### src/rtl/diff_scan_ctrl_pkg.sv
// Shared definitions for the diff-scan controller: default widths and FSM state encoding.
// Latency: n/a (types and constants only).
// Backpressure: n/a.
package diff_scan_ctrl_pkg;

  localparam int DSC_WIDTH = 32;  // operand width, power of two
  localparam int DSC_IDX_W = 5;   // log2(WIDTH)
  localparam int DSC_CNT_W = 6;   // log2(WIDTH)+1, count must reach WIDTH

  typedef enum logic [1:0] {
    ST_IDLE = 2'd0,
    ST_SCAN = 2'd1,
    ST_DONE = 2'd2
  } state_e;

endpackage

### src/rtl/diff_scan_ctrl_lsb_index_enc.sv
// Lowest-set-bit encoder: isolates the lowest set bit, then one-hot to binary encodes it.
// Latency: purely combinational.
// Backpressure: none.
// Ports: x_i word to scan; idx_o index of lowest set bit (0 when x_i == 0); zero_o x_i == 0.
module lsb_index_enc #(
  parameter int WIDTH = 32,
  parameter int IDX_W = 5
) (
  input  logic [WIDTH-1:0] x_i,
  output logic [IDX_W-1:0] idx_o,
  output logic             zero_o
);

  logic [WIDTH-1:0] iso;

  // x ^ (x-1) sets every bit up to and including the lowest set bit; masking
  // with x leaves only that bit. For x == 0 the result is 0, so idx_o is 0.
  assign iso    = x_i & (x_i ^ (x_i - WIDTH'(1)));
  assign zero_o = (x_i == '0);

  always_comb begin
    idx_o = '0;
    for (int i = 0; i < WIDTH; i++) begin
      if (iso[i]) idx_o = idx_o | IDX_W'(i);
    end
  end

endmodule

### src/rtl/diff_scan_ctrl.sv
// Diff-scan controller: latches a ^ b on start and emits the index of every differing bit, lowest first.
// Latency: first index the cycle after start, one per cycle with ready high; done 2 cycles after last handshake.
// Backpressure: idx_valid_o/idx_o hold stable while idx_ready_i is low; abort_i cancels the scan.
// Ports: start_i/abort_i control; operand_a_i/operand_b_i operands; idx_valid_o/idx_ready_i/idx_o index stream;
//        busy_o scan active; done_o completion pulse; equal_o operands identical; count_o indices accepted.
module diff_scan_ctrl
  import diff_scan_ctrl_pkg::*;
#(
  parameter int WIDTH = DSC_WIDTH,
  parameter int IDX_W = DSC_IDX_W,
  parameter int CNT_W = DSC_CNT_W
) (
  input  logic             clk,
  input  logic             rst_n,
  input  logic             start_i,
  input  logic             abort_i,
  input  logic [WIDTH-1:0] operand_a_i,
  input  logic [WIDTH-1:0] operand_b_i,
  output logic             idx_valid_o,
  input  logic             idx_ready_i,
  output logic [IDX_W-1:0] idx_o,
  output logic             busy_o,
  output logic             done_o,
  output logic             equal_o,
  output logic [CNT_W-1:0] count_o
);

  state_e           state_q, state_d;
  logic [WIDTH-1:0] work_q, work_d;
  logic [CNT_W-1:0] count_q, count_d;
  logic             equal_q, equal_d;
  logic             work_zero;
  logic             hs;

  lsb_index_enc #(
    .WIDTH (WIDTH),
    .IDX_W (IDX_W)
  ) u_enc (
    .x_i    (work_q),
    .idx_o  (idx_o),
    .zero_o (work_zero)
  );

  // work_q is only nonzero in SCAN (cleared on abort, drained before DONE),
  // so idx_o reads 0 whenever idx_valid_o is low.
  assign idx_valid_o = (state_q == ST_SCAN) && !work_zero;
  assign hs          = idx_valid_o && idx_ready_i;
  assign busy_o      = (state_q != ST_IDLE);
  assign done_o      = (state_q == ST_DONE);
  assign equal_o     = equal_q;
  assign count_o     = count_q;

  always_comb begin
    state_d = state_q;
    work_d  = work_q;
    count_d = count_q;
    equal_d = equal_q;
    case (state_q)
      ST_IDLE: begin
        if (start_i) begin
          work_d  = operand_a_i ^ operand_b_i;
          count_d = '0;
          equal_d = 1'b0;
          state_d = ST_SCAN;
        end
      end
      ST_SCAN: begin
        // hs implies work_q != 0, so work_q - 1 never wraps.
        if (hs) begin
          work_d  = work_q & (work_q - WIDTH'(1));
          count_d = count_q + CNT_W'(1);
        end
        if (abort_i) begin
          work_d  = '0;
          equal_d = 1'b0;
          state_d = ST_IDLE;
        end else if (work_zero) begin
          equal_d = (count_q == '0);
          state_d = ST_DONE;
        end
      end
      ST_DONE: state_d = ST_IDLE;
      default: state_d = ST_IDLE;
    endcase
  end

  always_ff @(posedge clk or negedge rst_n) begin
    if (!rst_n) begin
      state_q <= ST_IDLE;
      work_q  <= '0;
      count_q <= '0;
      equal_q <= 1'b0;
    end else begin
      state_q <= state_d;
      work_q  <= work_d;
      count_q <= count_d;
      equal_q <= equal_d;
    end
  end

endmodule

### config.mk
export PLATFORM = ihp-sg13g2
export DESIGN_NAME = diff_scan_ctrl
export DESIGN_NICKNAME = d
export VERILOG_FILES = /design/src/rtl/diff_scan_ctrl_pkg.sv /design/src/rtl/diff_scan_ctrl_lsb_index_enc.sv /design/src/rtl/diff_scan_ctrl.sv
export SDC_FILE = /design/constraint.sdc
export NUM_CORES = 1
export LEC_CHECK = 0
export BUFFER_PORTS_ARGS = -buffer_cell sg13g2_buf_2
export CAP_MARGIN = 10
export CORE_ASPECT_RATIO = 1.4
export CORE_MARGIN = 24
export CORE_UTILIZATION = 55
export CTS_CLUSTER_SIZE = 6
export DETAILED_ROUTE_END_ITERATION = 8
export GPL_ROUTABILITY_DRIVEN = 1
export PLACE_DENSITY = 0.82
export REMOVE_ABC_BUFFERS = 1
export SYNTH_ARGS = -nofsm -noshare
export SYNTH_HDL_FRONTEND = slang
export SYNTH_SLANG_ARGS = --single-unit
### constraint.sdc
create_clock -name clk -period 1.92 [get_ports clk]
set_input_delay 0.096 -clock clk [delete_from_list [all_inputs] [get_ports clk]]
set_output_delay 0.096 -clock clk [all_outputs]
set_load 0.02 [all_outputs]
# Yosys cells after proc, flatten, opt, wreduce, memory -nomap -nowiden
# Index checks and enable logic that the tools add are counted.
[word_totals] n_memories=0 latchBits=0 elab_cells=74 regBits=41 mem_bits_rw=0 mem_bits_ro=0
[classes] n_mux=46 n_reduce_logical=12 n_lt_le_gt_ge=0 n_bitwise=4 div=0 multipliers=0 n_addsub=2 shifts=0 n_eq_ne=6
[op_table] op="$mux W32" count=3
[op_table] op="$mux W5" count=16
[op_table] op="$and A32 B32 Y32" count=2
[op_table] op="$pmux W32 S2" count=1
[op_table] op="$xor A32 B32 Y32" count=2
[op_table] op="$logic_not A32 Y1" count=1
[op_table] op="$mux W4" count=8
[op_table] op="$sub A32 B1 Y32 const B" count=1
[op_table] op="$mux W3" count=4
[op_table] op="$mux W6" count=2
[op_table] op="$pmux W6 S2" count=1
[op_table] op="$mux W2" count=5
[op_table] op="$reduce_and A3 Y1" count=3
[op_table] op="$add A6 B1 Y6 const B" count=1
[op_table] op="$logic_not A6 Y1" count=1
[op_table] op="$ne A3 B3 Y1 const B" count=2
[op_table] op="$mux W1" count=4
[op_table] op="$ne A2 B2 Y1 const B" count=2
[op_table] op="$pmux W2 S2" count=1
[op_table] op="$reduce_bool A2 Y1" count=2
[op_table] op="$eq A2 B1 Y1 const B" count=1
[op_table] op="$eq A2 B2 Y1 const B" count=1
[op_table] op="$logic_and A1 B1 Y1" count=2
[op_table] op="$logic_not A2 Y1" count=1
[op_table] op="3 further kinds" count=3

# Depth between registers and ports, before layout
# Gate-level depths: netlist (run 1).
[depth] depth_word=34 mapped_depth=8

# Hierarchy
# From an unflattened synthesis (run 1), not the netlist that was laid out.
[unflattened] hier_cells=357 hier_area_um2=5161.7
[by_module_without_submodules] mod="diff_scan_ctrl" seq_area_each_um2=2008.5 instances=1 cells_per_inst=271 area_each_um2=4285.4
[by_module_without_submodules] mod="lsb_index_enc" seq_area_each_um2=0.0 instances=1 cells_per_inst=86 area_each_um2=876.4

# Least setup slack after synthesis (run 1)
# OpenSTA, ideal clock, no wires.
[synth_path] path_type="register -> register" start="register work_q[13]" end="register work_q[6]" arrival_time_ns=1.293 path_stages_with_launch=9 setup_time_ns=0.117 slack_ns=0.510 n_path_buf=3 required_ns=1.803 path_cell_list="dfrbpq_1 > or4_1 > buf_4 > nor4_2 > and4_1 > buf_4 > or2_1 > buf_2 > a21o_1"
[synth_between] elab_chain_len=6
[synth_lines] item="start: declaration" line="diff_scan_ctrl.sv:29" rtl="logic [WIDTH-1:0] work_q, work_d;"
[synth_lines] item="start signal: assignment" line="diff_scan_ctrl.sv:95" rtl="work_q <= work_d;"
[synth_lines] item="$logic_not A32 Y1" line="diff_scan_ctrl_lsb_index_enc.sv:19" rtl="assign zero_o = (x_i == '0);"
[synth_lines] item="$logic_not A1 Y1" line="diff_scan_ctrl.sv:46" rtl="assign idx_valid_o = (state_q == ST_SCAN) && !work_zero;"
[synth_lines] item="$logic_and A1 B1 Y1" line="diff_scan_ctrl.sv:46"
[synth_lines] item="$logic_and A1 B1 Y1" line="diff_scan_ctrl.sv:47" rtl="assign hs = idx_valid_o && idx_ready_i;"
[synth_lines] item="$ne A3 B3 Y1 (no line)"
[synth_lines] item="$reduce_and A3 Y1 (no line)"
# No other way between the ends.
# A chain may end at the register's enable or synchronous reset.

# Worst setup path in the final report (run 1)
[layout_path] start="register work_q[13]" end="output port idx_o[1]"
[layout_between] elab_chain_len=21
[layout_lines] item="$sub A32 B1 Y32 *" line="diff_scan_ctrl_lsb_index_enc.sv:18" rtl="assign iso = x_i & (x_i ^ (x_i - WIDTH'(1)));"
[layout_lines] item="$xor A32 B32 Y32 *" line="diff_scan_ctrl_lsb_index_enc.sv:18"
[layout_lines] item="$and A32 B32 Y32 *" line="diff_scan_ctrl_lsb_index_enc.sv:18"
[layout_lines] item="$mux W4 (2 in series)" line="diff_scan_ctrl_lsb_index_enc.sv:24" rtl="if (iso[i]) idx_o = idx_o | IDX_W'(i);"
[layout_lines] item="$mux W5 (15 in series)" line="diff_scan_ctrl_lsb_index_enc.sv:24"
[layout_lines] item="$mux W5 *" line="diff_scan_ctrl_lsb_index_enc.sv:24"
[layout_lines] item="end: declaration" line="diff_scan_ctrl.sv:21" rtl="output logic [IDX_W-1:0] idx_o,"
# Every way passes the cells marked *; elsewhere a longest branch is shown, timed or not.

==> metrics.txt, run 1 <==
# TYPE chip_impl_metric gauge
chip_impl_metric{name="setup-tns-final",unit="ns"} 0
chip_impl_metric{name="fin_util",unit=""} 0.672
chip_impl_info{name="outcome",value="completed"} 1
chip_impl_metric{name="detailedRoute.firstPassIterationCount",unit=""} 4
chip_impl_metric{name="clock_tree.htree_level_count",unit=""} 3
chip_impl_metric{name="fillers",unit=""} 526
chip_impl_info{name="hold_path_startpoint",value="operand_b_i[0]"} 1
chip_impl_metric{name="max_freq",unit="MHz"} 563
chip_impl_metric{name="nNetsFinal",unit=""} 556
chip_impl_metric{name="p_leak",unit="nW"} 217
chip_impl_metric{name="slew_violations",unit=""} 0
chip_impl_info{name="synth_top_cells_by_count",value="sg13g2_o21ai_1, sg13g2_dfrbpq_1, sg13g2_nor2_1, sg13g2_inv_1, sg13g2_nand2_1"} 1
chip_impl_metric{name="tightest_slew",unit="ns"} 0.336
chip_impl_metric{name="remaining_drc_errors",unit=""} 0
chip_impl_info{name="post-synth-top-count-cell",value="sg13g2_o21ai_1"} 1
chip_impl_metric{name="syn_area_per_cell",unit="µm²"} 14.0
chip_impl_metric{name="cp_max_fo",unit=""} 5
chip_impl_info{name="synth.area.top_cells",value="sg13g2_dfrbpq_1, sg13g2_o21ai_1, sg13g2_xor2_1"} 1
chip_impl_metric{name="cp.arrival",unit="ns"} 1.68
chip_impl_metric{name="skew",unit="ns"} 0.00882
chip_impl_metric{name="pins_over_their_fanout_limit",unit=""} 0
chip_impl_metric{name="place.gp.congestion",unit=""} 0.531
chip_impl_metric{name="worstHoldPathCells",unit=""} 3
chip_impl_info{name="rr_startpoint",value="work_q[28]"} 1
chip_impl_metric{name="cts_hold_repair.buffers",unit=""} 0
chip_impl_metric{name="die_h",unit="µm"} 164
chip_impl_metric{name="grt_first_pass_wirelength",unit="µm"} 20100
chip_impl_metric{name="yosysWarningCount",unit=""} 1
chip_impl_metric{name="grt_util_metal4",unit=""} 0.00502
chip_impl_metric{name="antenna_left",unit=""} 0
chip_impl_metric{name="initial_core_util",unit=""} 0.566
chip_impl_metric{name="final_min_period_over_clock_period",unit=""} 0.925
chip_impl_metric{name="portBuffers",unit=""} 83
chip_impl_metric{name="diodes",unit=""} 0
chip_impl_metric{name="number_of_global_route_vias_before_repair",unit=""} 3082
chip_impl_metric{name="r2r_cells",unit=""} 6
chip_impl_metric{name="placed_area",unit="mm²"} 0.00613
chip_impl_metric{name="fp.dieW",unit="µm"} 131
chip_impl_metric{name="worst-endpoint-required",unit="ns"} 1.82
chip_impl_info{name="grt_setup_unrepaired",value="false"} 1
chip_impl_metric{name="top_level_ports",unit=""} 84
chip_impl_metric{name="all_layer_gr_usage",unit=""} 0.0831
chip_impl_metric{name="groute.layer.metal2.usage",unit=""} 0.231
chip_impl_metric{name="fp.dieArea",unit="mm²"} 0.0216
chip_impl_metric{name="row_count",unit=""} 30
chip_impl_metric{name="antenna_violations_before_repair",unit=""} 0
chip_impl_metric{name="global_route.overflow_total",unit=""} 0
chip_impl_info{name="path_class",value="flop to primary output"} 1
chip_impl_metric{name="synth.lib_cells_used.distinct",unit=""} 31
chip_impl_metric{name="final_area",unit="mm²"} 0.00633
chip_impl_info{name="timing.rr.end",value="work_q[26]"} 1
chip_impl_info{name="yosys_most_used_dff",value="sg13g2_dfrbpq_1"} 1
chip_impl_metric{name="worst_vdd_ir",unit="µV"} 5290
chip_impl_metric{name="clock_sinks",unit=""} 41
chip_impl_metric{name="fraction_of_synthesized_cell_area_taken_by_the_top_area_cell_type",unit=""} 0.377
chip_impl_metric{name="multi_input_area",unit="mm²"} 0.00304
chip_impl_info{name="grt.busiest_layer",value="Metal2"} 1
chip_impl_metric{name="finalWirelength",unit="µm"} 13200
chip_impl_metric{name="metal3_usage",unit=""} 0.113
chip_impl_metric{name="power.density",unit="mW/mm²"} 604
chip_impl_metric{name="synthesis.instances",unit=""} 380
chip_impl_info{name="holdPathEnd",value="work_q[0]"} 1
chip_impl_metric{name="cts_made_buffers",unit=""} 9
chip_impl_metric{name="grt_start_max_net_pins",unit=""} 9
chip_impl_info{name="worst_setup_path_end_kind",value="primary output"} 1
chip_impl_metric{name="layout_min_cycle_time",unit="ns"} 1.78
chip_impl_metric{name="avgRoutedWirePerCell",unit="µm"} 26.9
chip_impl_info{name="critical_path.startpoint_type",value="flop"} 1
chip_impl_metric{name="setup-violations-final",unit=""} 0
chip_impl_info{name="post-synth-top-area-cell",value="sg13g2_dfrbpq_1"} 1
chip_impl_metric{name="synth_seq_cells",unit=""} 41
chip_impl_metric{name="drt-vias-per-instance",unit=""} 6.57
chip_impl_metric{name="insertion_delay",unit="ns"} 0.24
chip_impl_metric{name="detailedRoute.firstIterationViolations",unit=""} 260
chip_impl_metric{name="clockBufferDepth",unit=""} 2
chip_impl_metric{name="place.detailed.hpwl",unit="µm"} 10800
chip_impl_metric{name="layout.area.seq",unit="mm²"} 0.00201
chip_impl_metric{name="area_growth",unit="%"} 18.8
chip_impl_metric{name="ff2ff_setup_slack",unit="ns"} 0.23
chip_impl_info{name="cts_tree",value="done"} 1
chip_impl_metric{name="core_region_area",unit="mm²"} 0.00942
chip_impl_metric{name="timing.slew.headroom",unit=""} 0.866
chip_impl_metric{name="tap-cell-count",unit=""} 0
chip_impl_metric{name="synth.cell_area",unit="mm²"} 0.00533
chip_impl_info{name="min_path_type",value="input port to flop"} 1
chip_impl_metric{name="finalHoldViolations",unit=""} 0
chip_impl_metric{name="worst_setup_hold_path_clk_slew",unit="ns"} 0.04
chip_impl_metric{name="vias",unit=""} 3230
chip_impl_metric{name="maxCapViolCount",unit=""} 0
chip_impl_metric{name="synth.yosys.seq_area_share",unit=""} 0.377
chip_impl_info{name="clk_tree_root_cell",value="sg13g2_buf_4"} 1
chip_impl_metric{name="share_of_post_route_cells_with_drive_strength_above_1",unit=""} 0.201
power breakdown:
group          switching (W)  internal [W]  total (W)
clock network       0.000214      0.000183   0.000398
registers           0.000298       0.00164    0.00194
logic               0.000918      0.000567    0.00148
cells in the final DEF (no fill, tap or decap), types with 9 or more instances in the layout:
cell type / instances
sg13g2_buf_1: 27
sg13g2_o21ai_1: 48
sg13g2_nand3_1: 13
sg13g2_xor2_1: 22
sg13g2_buf_4: 9
sg13g2_buf_2: 84
sg13g2_nor2_1: 40
sg13g2_a22oi_1: 23
sg13g2_inv_1: 35
sg13g2_nand4_1: 11
sg13g2_a21oi_1: 21
sg13g2_nor4_1: 14
sg13g2_nand2_1: 26
sg13g2_a21o_1: 9
sg13g2_dfrbpq_1: 41
sg13g2_nor3_1: 10
sg13g2_xnor2_1: 9
metrics by stage:
| step | cells | setup WS, ns | power, W | hold WS (ns) |
|---|---|---|---|---|
| 2_1_floorplan | 365 | 0.307 | 0.00284 | 0.193 |
| 3_5_place_dp | 474 | 0.130 | 0.00340 | 0.295 |
| 4_1_cts | 491 | 0.0451 | 0.00380 | 0.0707 |
| 3_3_place_gp | 474 | 0.128 | 0.00336 | 0.291 |
| 5_1_grt | 492 | 0.00176 | 0.00407 | 0.0612 |
| 6_report | 492 | 0.144 | 0.00382 | 0.0763 |
worst max-delay path by stage:
stage	start	slack, ns	to	depth (start not counted)
6_report	work_q[13]	0.14	idx_o[1]	7
5_1_grt	work_q[11]	0.002	idx_o[1]	7
4_1_cts	work_q[1]	0.05	idx_o[4]	7
3_5_place_dp	work_q[1]	0.13	idx_o[4]	7
3_3_place_gp	work_q[0]	0.13	idx_o[4]	7
2_1_floorplan	work_q[5]	0.31	count_o[1]	5
logic make-up after synthesis:
kind of cell | Yosys count | synth area share
muxes | 3 | 0.0102
xor gates and xnor gates | 31 | 0.0845
AOI/OAI and AO/OA | 105 | 0.197
and+or+nand+nor | 157 | 0.276
buffers and inverters | 43 | 0.0552
DFF | 41 | 0.377
flip-flops by register name, summed over array words and instances, names as in the netlist:
name and flops:
count_o 6, equal_o 1, state_q 2, work_q 32
layout make-up:
class | count | area share
clock inverters | 7 | 0.00602
multi-input cells | 296 | 0.481
clock buffers | 9 | 0.0206
flip-flops and latches | 41 | 0.317
inverters | 28 | 0.0241
repair buffers | 111 | 0.151
timing repair:
item / CTS / global route
setup buffers: 1 / 1
gates resized for setup: 0 / 2
pin swaps: 1 / 1
endpoints found under the setup margin: 2 / 3
cloned: 0 / 0
metal layers:
layer   part of all wire  routed length, µm
Metal2              0.53               7020
Metal3              0.39               5210
Metal4             0.075                989
Metal5           0.00068                  9
worst max-delay path, stage by stage (launching register included):
cell and delay, ns:
sg13g2_dfrbpq_1 0.21, sg13g2_or4_1 0.30, sg13g2_buf_1 0.14, sg13g2_or4_1 0.27, sg13g2_nor3_2 0.14, sg13g2_nand4_1 0.18
sg13g2_nand4_1 0.10, sg13g2_buf_2 0.12
Power figures use the tool's default switching activity.
==> run 2: changes to the inputs <==
--- a/config.mk
+++ b/config.mk
@@ -14,6 +14,7 @@
 export DETAILED_ROUTE_END_ITERATION = 8
 export GPL_ROUTABILITY_DRIVEN = 1
 export PLACE_DENSITY = 0.82
+export RECOVER_POWER = 100
 export REMOVE_ABC_BUFFERS = 1
 export SYNTH_ARGS = -nofsm -noshare
 export SYNTH_HDL_FRONTEND = slang
==> run 2 against run 1 <==
Largest power group unchanged. Clock power about the same. Count of clock-buffer cells in the layout unchanged. Global-route usage stayed put. Combinational power barely moved. Design area shrank 0.69%. Critical endpoint is now work_q[26].
==> metrics.txt, run 2 (synthesis results as in run 1) <==
# TYPE chip_impl_metric gauge
chip_impl_metric{name="p_leak",unit="nW"} 217
chip_impl_metric{name="tightest_slew",unit="ns"} 0.435
chip_impl_metric{name="power.density",unit="mW/mm²"} 603
chip_impl_info{name="outcome",value="completed"} 1
chip_impl_info{name="largest-register",value="work_q"} 1
chip_impl_metric{name="final_min_period_over_clock_period",unit=""} 0.939
chip_impl_info{name="worstSetupEndpoint",value="work_q[26]"} 1
chip_impl_metric{name="die_h",unit="µm"} 164
chip_impl_metric{name="portBuffers",unit=""} 83
chip_impl_metric{name="top_level_ports",unit=""} 84
chip_impl_info{name="worst_setup_path_end_kind",value="flop"} 1
chip_impl_info{name="worst_path_max_delay_cell",value="sg13g2_and4_1"} 1
chip_impl_metric{name="dr_wl_metal3",unit="µm"} 5200
chip_impl_metric{name="grt_first_pass_wirelength",unit="µm"} 20100
chip_impl_metric{name="dp_slack",unit="ns"} 0.130
chip_impl_metric{name="place.gp.congestion",unit=""} 0.531
chip_impl_metric{name="cts_made_buffers",unit=""} 9
chip_impl_metric{name="slew_violations",unit=""} 0
chip_impl_metric{name="critical_path.max_stage_delay",unit="ns"} 0.34
chip_impl_metric{name="layout_setup_ws",unit="ns"} 0.118
chip_impl_metric{name="hold_slack",unit="ns"} 0.0783
chip_impl_metric{name="insertion_delay",unit="ns"} 0.23
chip_impl_metric{name="global_route.overflow_total",unit=""} 0
chip_impl_info{name="most-common-layout-cells",value="sg13g2_buf_2, sg13g2_o21ai_1, sg13g2_buf_1"} 1
chip_impl_metric{name="worstPathBufferInverterCount",unit=""} 1
chip_impl_info{name="min_path_type",value="input port to flop"} 1
chip_impl_metric{name="nNetsFinal",unit=""} 556
chip_impl_metric{name="pins_over_their_fanout_limit",unit=""} 0
chip_impl_info{name="rr_startpoint",value="work_q[28]"} 1
chip_impl_metric{name="routed-wl-metal4",unit="µm"} 1050
chip_impl_metric{name="max_freq",unit="MHz"} 555
chip_impl_metric{name="timing.slew.headroom",unit=""} 0.827
chip_impl_metric{name="all_layer_gr_usage",unit=""} 0.0831
chip_impl_info{name="most_common_cell_after_layout_fill_and_taps_aside",value="sg13g2_buf_2"} 1
chip_impl_metric{name="detailedRoute.firstIterationViolations",unit=""} 244
chip_impl_metric{name="initial_core_util",unit=""} 0.566
chip_impl_info{name="grt_setup_unrepaired",value="false"} 1
chip_impl_info{name="critical_path.startpoint_type",value="flop"} 1
chip_impl_metric{name="cp_max_fo",unit=""} 8
chip_impl_metric{name="final_area",unit="mm²"} 0.00629
chip_impl_metric{name="area_growth",unit="%"} 18.0
chip_impl_info{name="clk_tree_root_cell",value="sg13g2_buf_4"} 1
chip_impl_metric{name="worst_setup_hold_path_clk_slew",unit="ns"} 0.05
chip_impl_metric{name="cp.arrival",unit="ns"} 1.90
chip_impl_metric{name="diodes",unit=""} 0
chip_impl_metric{name="skew",unit="ns"} 0.00896
chip_impl_metric{name="row_count",unit=""} 30
chip_impl_metric{name="max_ffs_per_register",unit=""} 32
chip_impl_metric{name="finalHoldViolations",unit=""} 0
chip_impl_metric{name="fp.dieW",unit="µm"} 131
chip_impl_metric{name="number_of_global_route_vias_before_repair",unit=""} 3082
chip_impl_metric{name="maxCapViolCount",unit=""} 0
chip_impl_metric{name="clockBufferDepth",unit=""} 2
chip_impl_metric{name="placed_area",unit="mm²"} 0.00613
chip_impl_metric{name="grt_start_max_net_pins",unit=""} 9
chip_impl_metric{name="drt-vias-per-instance",unit=""} 6.63
chip_impl_info{name="cts_tree",value="done"} 1
chip_impl_info{name="critical_path.cell_chain",value="or4_1 -> nor4_1 -> and4_1 -> nor2_1 -> buf_1 -> o21ai_1"} 1
chip_impl_info{name="path_class",value="flop to flop"} 1
chip_impl_metric{name="placed_cells",unit=""} 474
chip_impl_info{name="hold_path_startpoint",value="operand_b_i[0]"} 1
chip_impl_metric{name="vias",unit=""} 3264
chip_impl_metric{name="place.detailed.hpwl",unit="µm"} 10800
chip_impl_metric{name="post_layout_nonfiller_instances",unit=""} 492
chip_impl_metric{name="clock_tree.htree_level_count",unit=""} 3
chip_impl_metric{name="tap-cell-count",unit=""} 0
chip_impl_metric{name="remaining_drc_errors",unit=""} 0
chip_impl_metric{name="share_of_post_route_cells_with_drive_strength_above_1",unit=""} 0.165
chip_impl_metric{name="ff2ff_setup_slack",unit="ns"} 0.12
chip_impl_metric{name="layout_min_cycle_time",unit="ns"} 1.80
chip_impl_info{name="critical_path.startpoint",value="work_q[28]"} 1
chip_impl_metric{name="detailedRoute.firstPassIterationCount",unit=""} 4
chip_impl_metric{name="r2r_cells",unit=""} 6
chip_impl_metric{name="worst_vdd_ir",unit="µV"} 5260
chip_impl_metric{name="path_depth",unit=""} 6
chip_impl_metric{name="setup-violations-final",unit=""} 0
chip_impl_info{name="timing.rr.end",value="work_q[26]"} 1
chip_impl_metric{name="antenna_violations_before_repair",unit=""} 0
chip_impl_metric{name="avgRoutedWirePerCell",unit="µm"} 26.9
chip_impl_metric{name="setup-tns-final",unit="ns"} 0
chip_impl_metric{name="clock_sinks",unit=""} 41
chip_impl_metric{name="worst-endpoint-required",unit="ns"} 2.02
chip_impl_info{name="path_delay_family",value="simple AND/OR/NAND/NOR gates"} 1
chip_impl_metric{name="finalWirelength",unit="µm"} 13200
chip_impl_metric{name="antenna_left",unit=""} 0
chip_impl_metric{name="wl_metal2",unit="µm"} 6960
chip_impl_metric{name="core_region_area",unit="mm²"} 0.00942
chip_impl_metric{name="fp.dieArea",unit="mm²"} 0.0216
-- run 2: cell count changes in the layout (fill, tap and decap cells not counted) --
cell           previous run  this run
sg13g2_buf_1             27        43
sg13g2_nor2_2             1         0
sg13g2_nor4_1            14        15
sg13g2_nor4_2             3         2
sg13g2_buf_2             84        68
sg13g2_nor2_1            40        41
-- run 2: layer usage --
metal   share of wire  track usage  vias up
Metal5         0.0020            0        -
Metal4          0.079      0.00502        4
Metal3           0.39        0.113      165
Metal2           0.53        0.231     1477
Metal1              -            -     1618
-- run 2: tightest hold or removal path, stage by stage --
cell	delay [ns]
sg13g2_buf_2	0.05
sg13g2_xnor2_1	0.07
sg13g2_o21ai_1	0.05
-- run 2: worst min-delay path by stage --
stage | end | cells after the start
2_1_floorplan | count_o[0] | 0
3_3_place_gp | equal_o | 2
3_5_place_dp | equal_o | 2
4_1_cts | work_q[0] | 3
5_1_grt | work_q[0] | 3
6_report | work_q[0] | 3
-- run 2: cell type report --
cell class / instances / area [µm²]
Fill cell: 534 / 3130
Multi-Input combinational cell: 296 / 3030
Sequential cell: 41 / 2010
Timing Repair Buffer: 111 / 929
Inverter: 28 / 152
Clock buffer: 9 / 131
Clock inverter: 7 / 38.1
-- run 2: power by group --
group	internal (W)	total, W	switching [W]
Clock	0.000183	0.000395	0.000212
Combinational	0.000545	0.00146	0.000914
Sequential	0.00164	0.00194	0.000296
-- run 2: stage by stage --
stage / util / total power (W)
after floorplan: - / 0.00284
after global placement: 0.651 / 0.00336
after detailed placement: 0.651 / 0.00340
after CTS: 0.670 / 0.00380
after global routing: 0.668 / 0.00404
final: 0.668 / 0.00379
-- run 2: timing repair --
item,CTS,global route
resized for setup,0,2
endpoints found under the hold margin,0,0
pin swaps,1,1
hold buffers,0,0
setup buffers,1,1
endpoints found under the setup margin,2,3
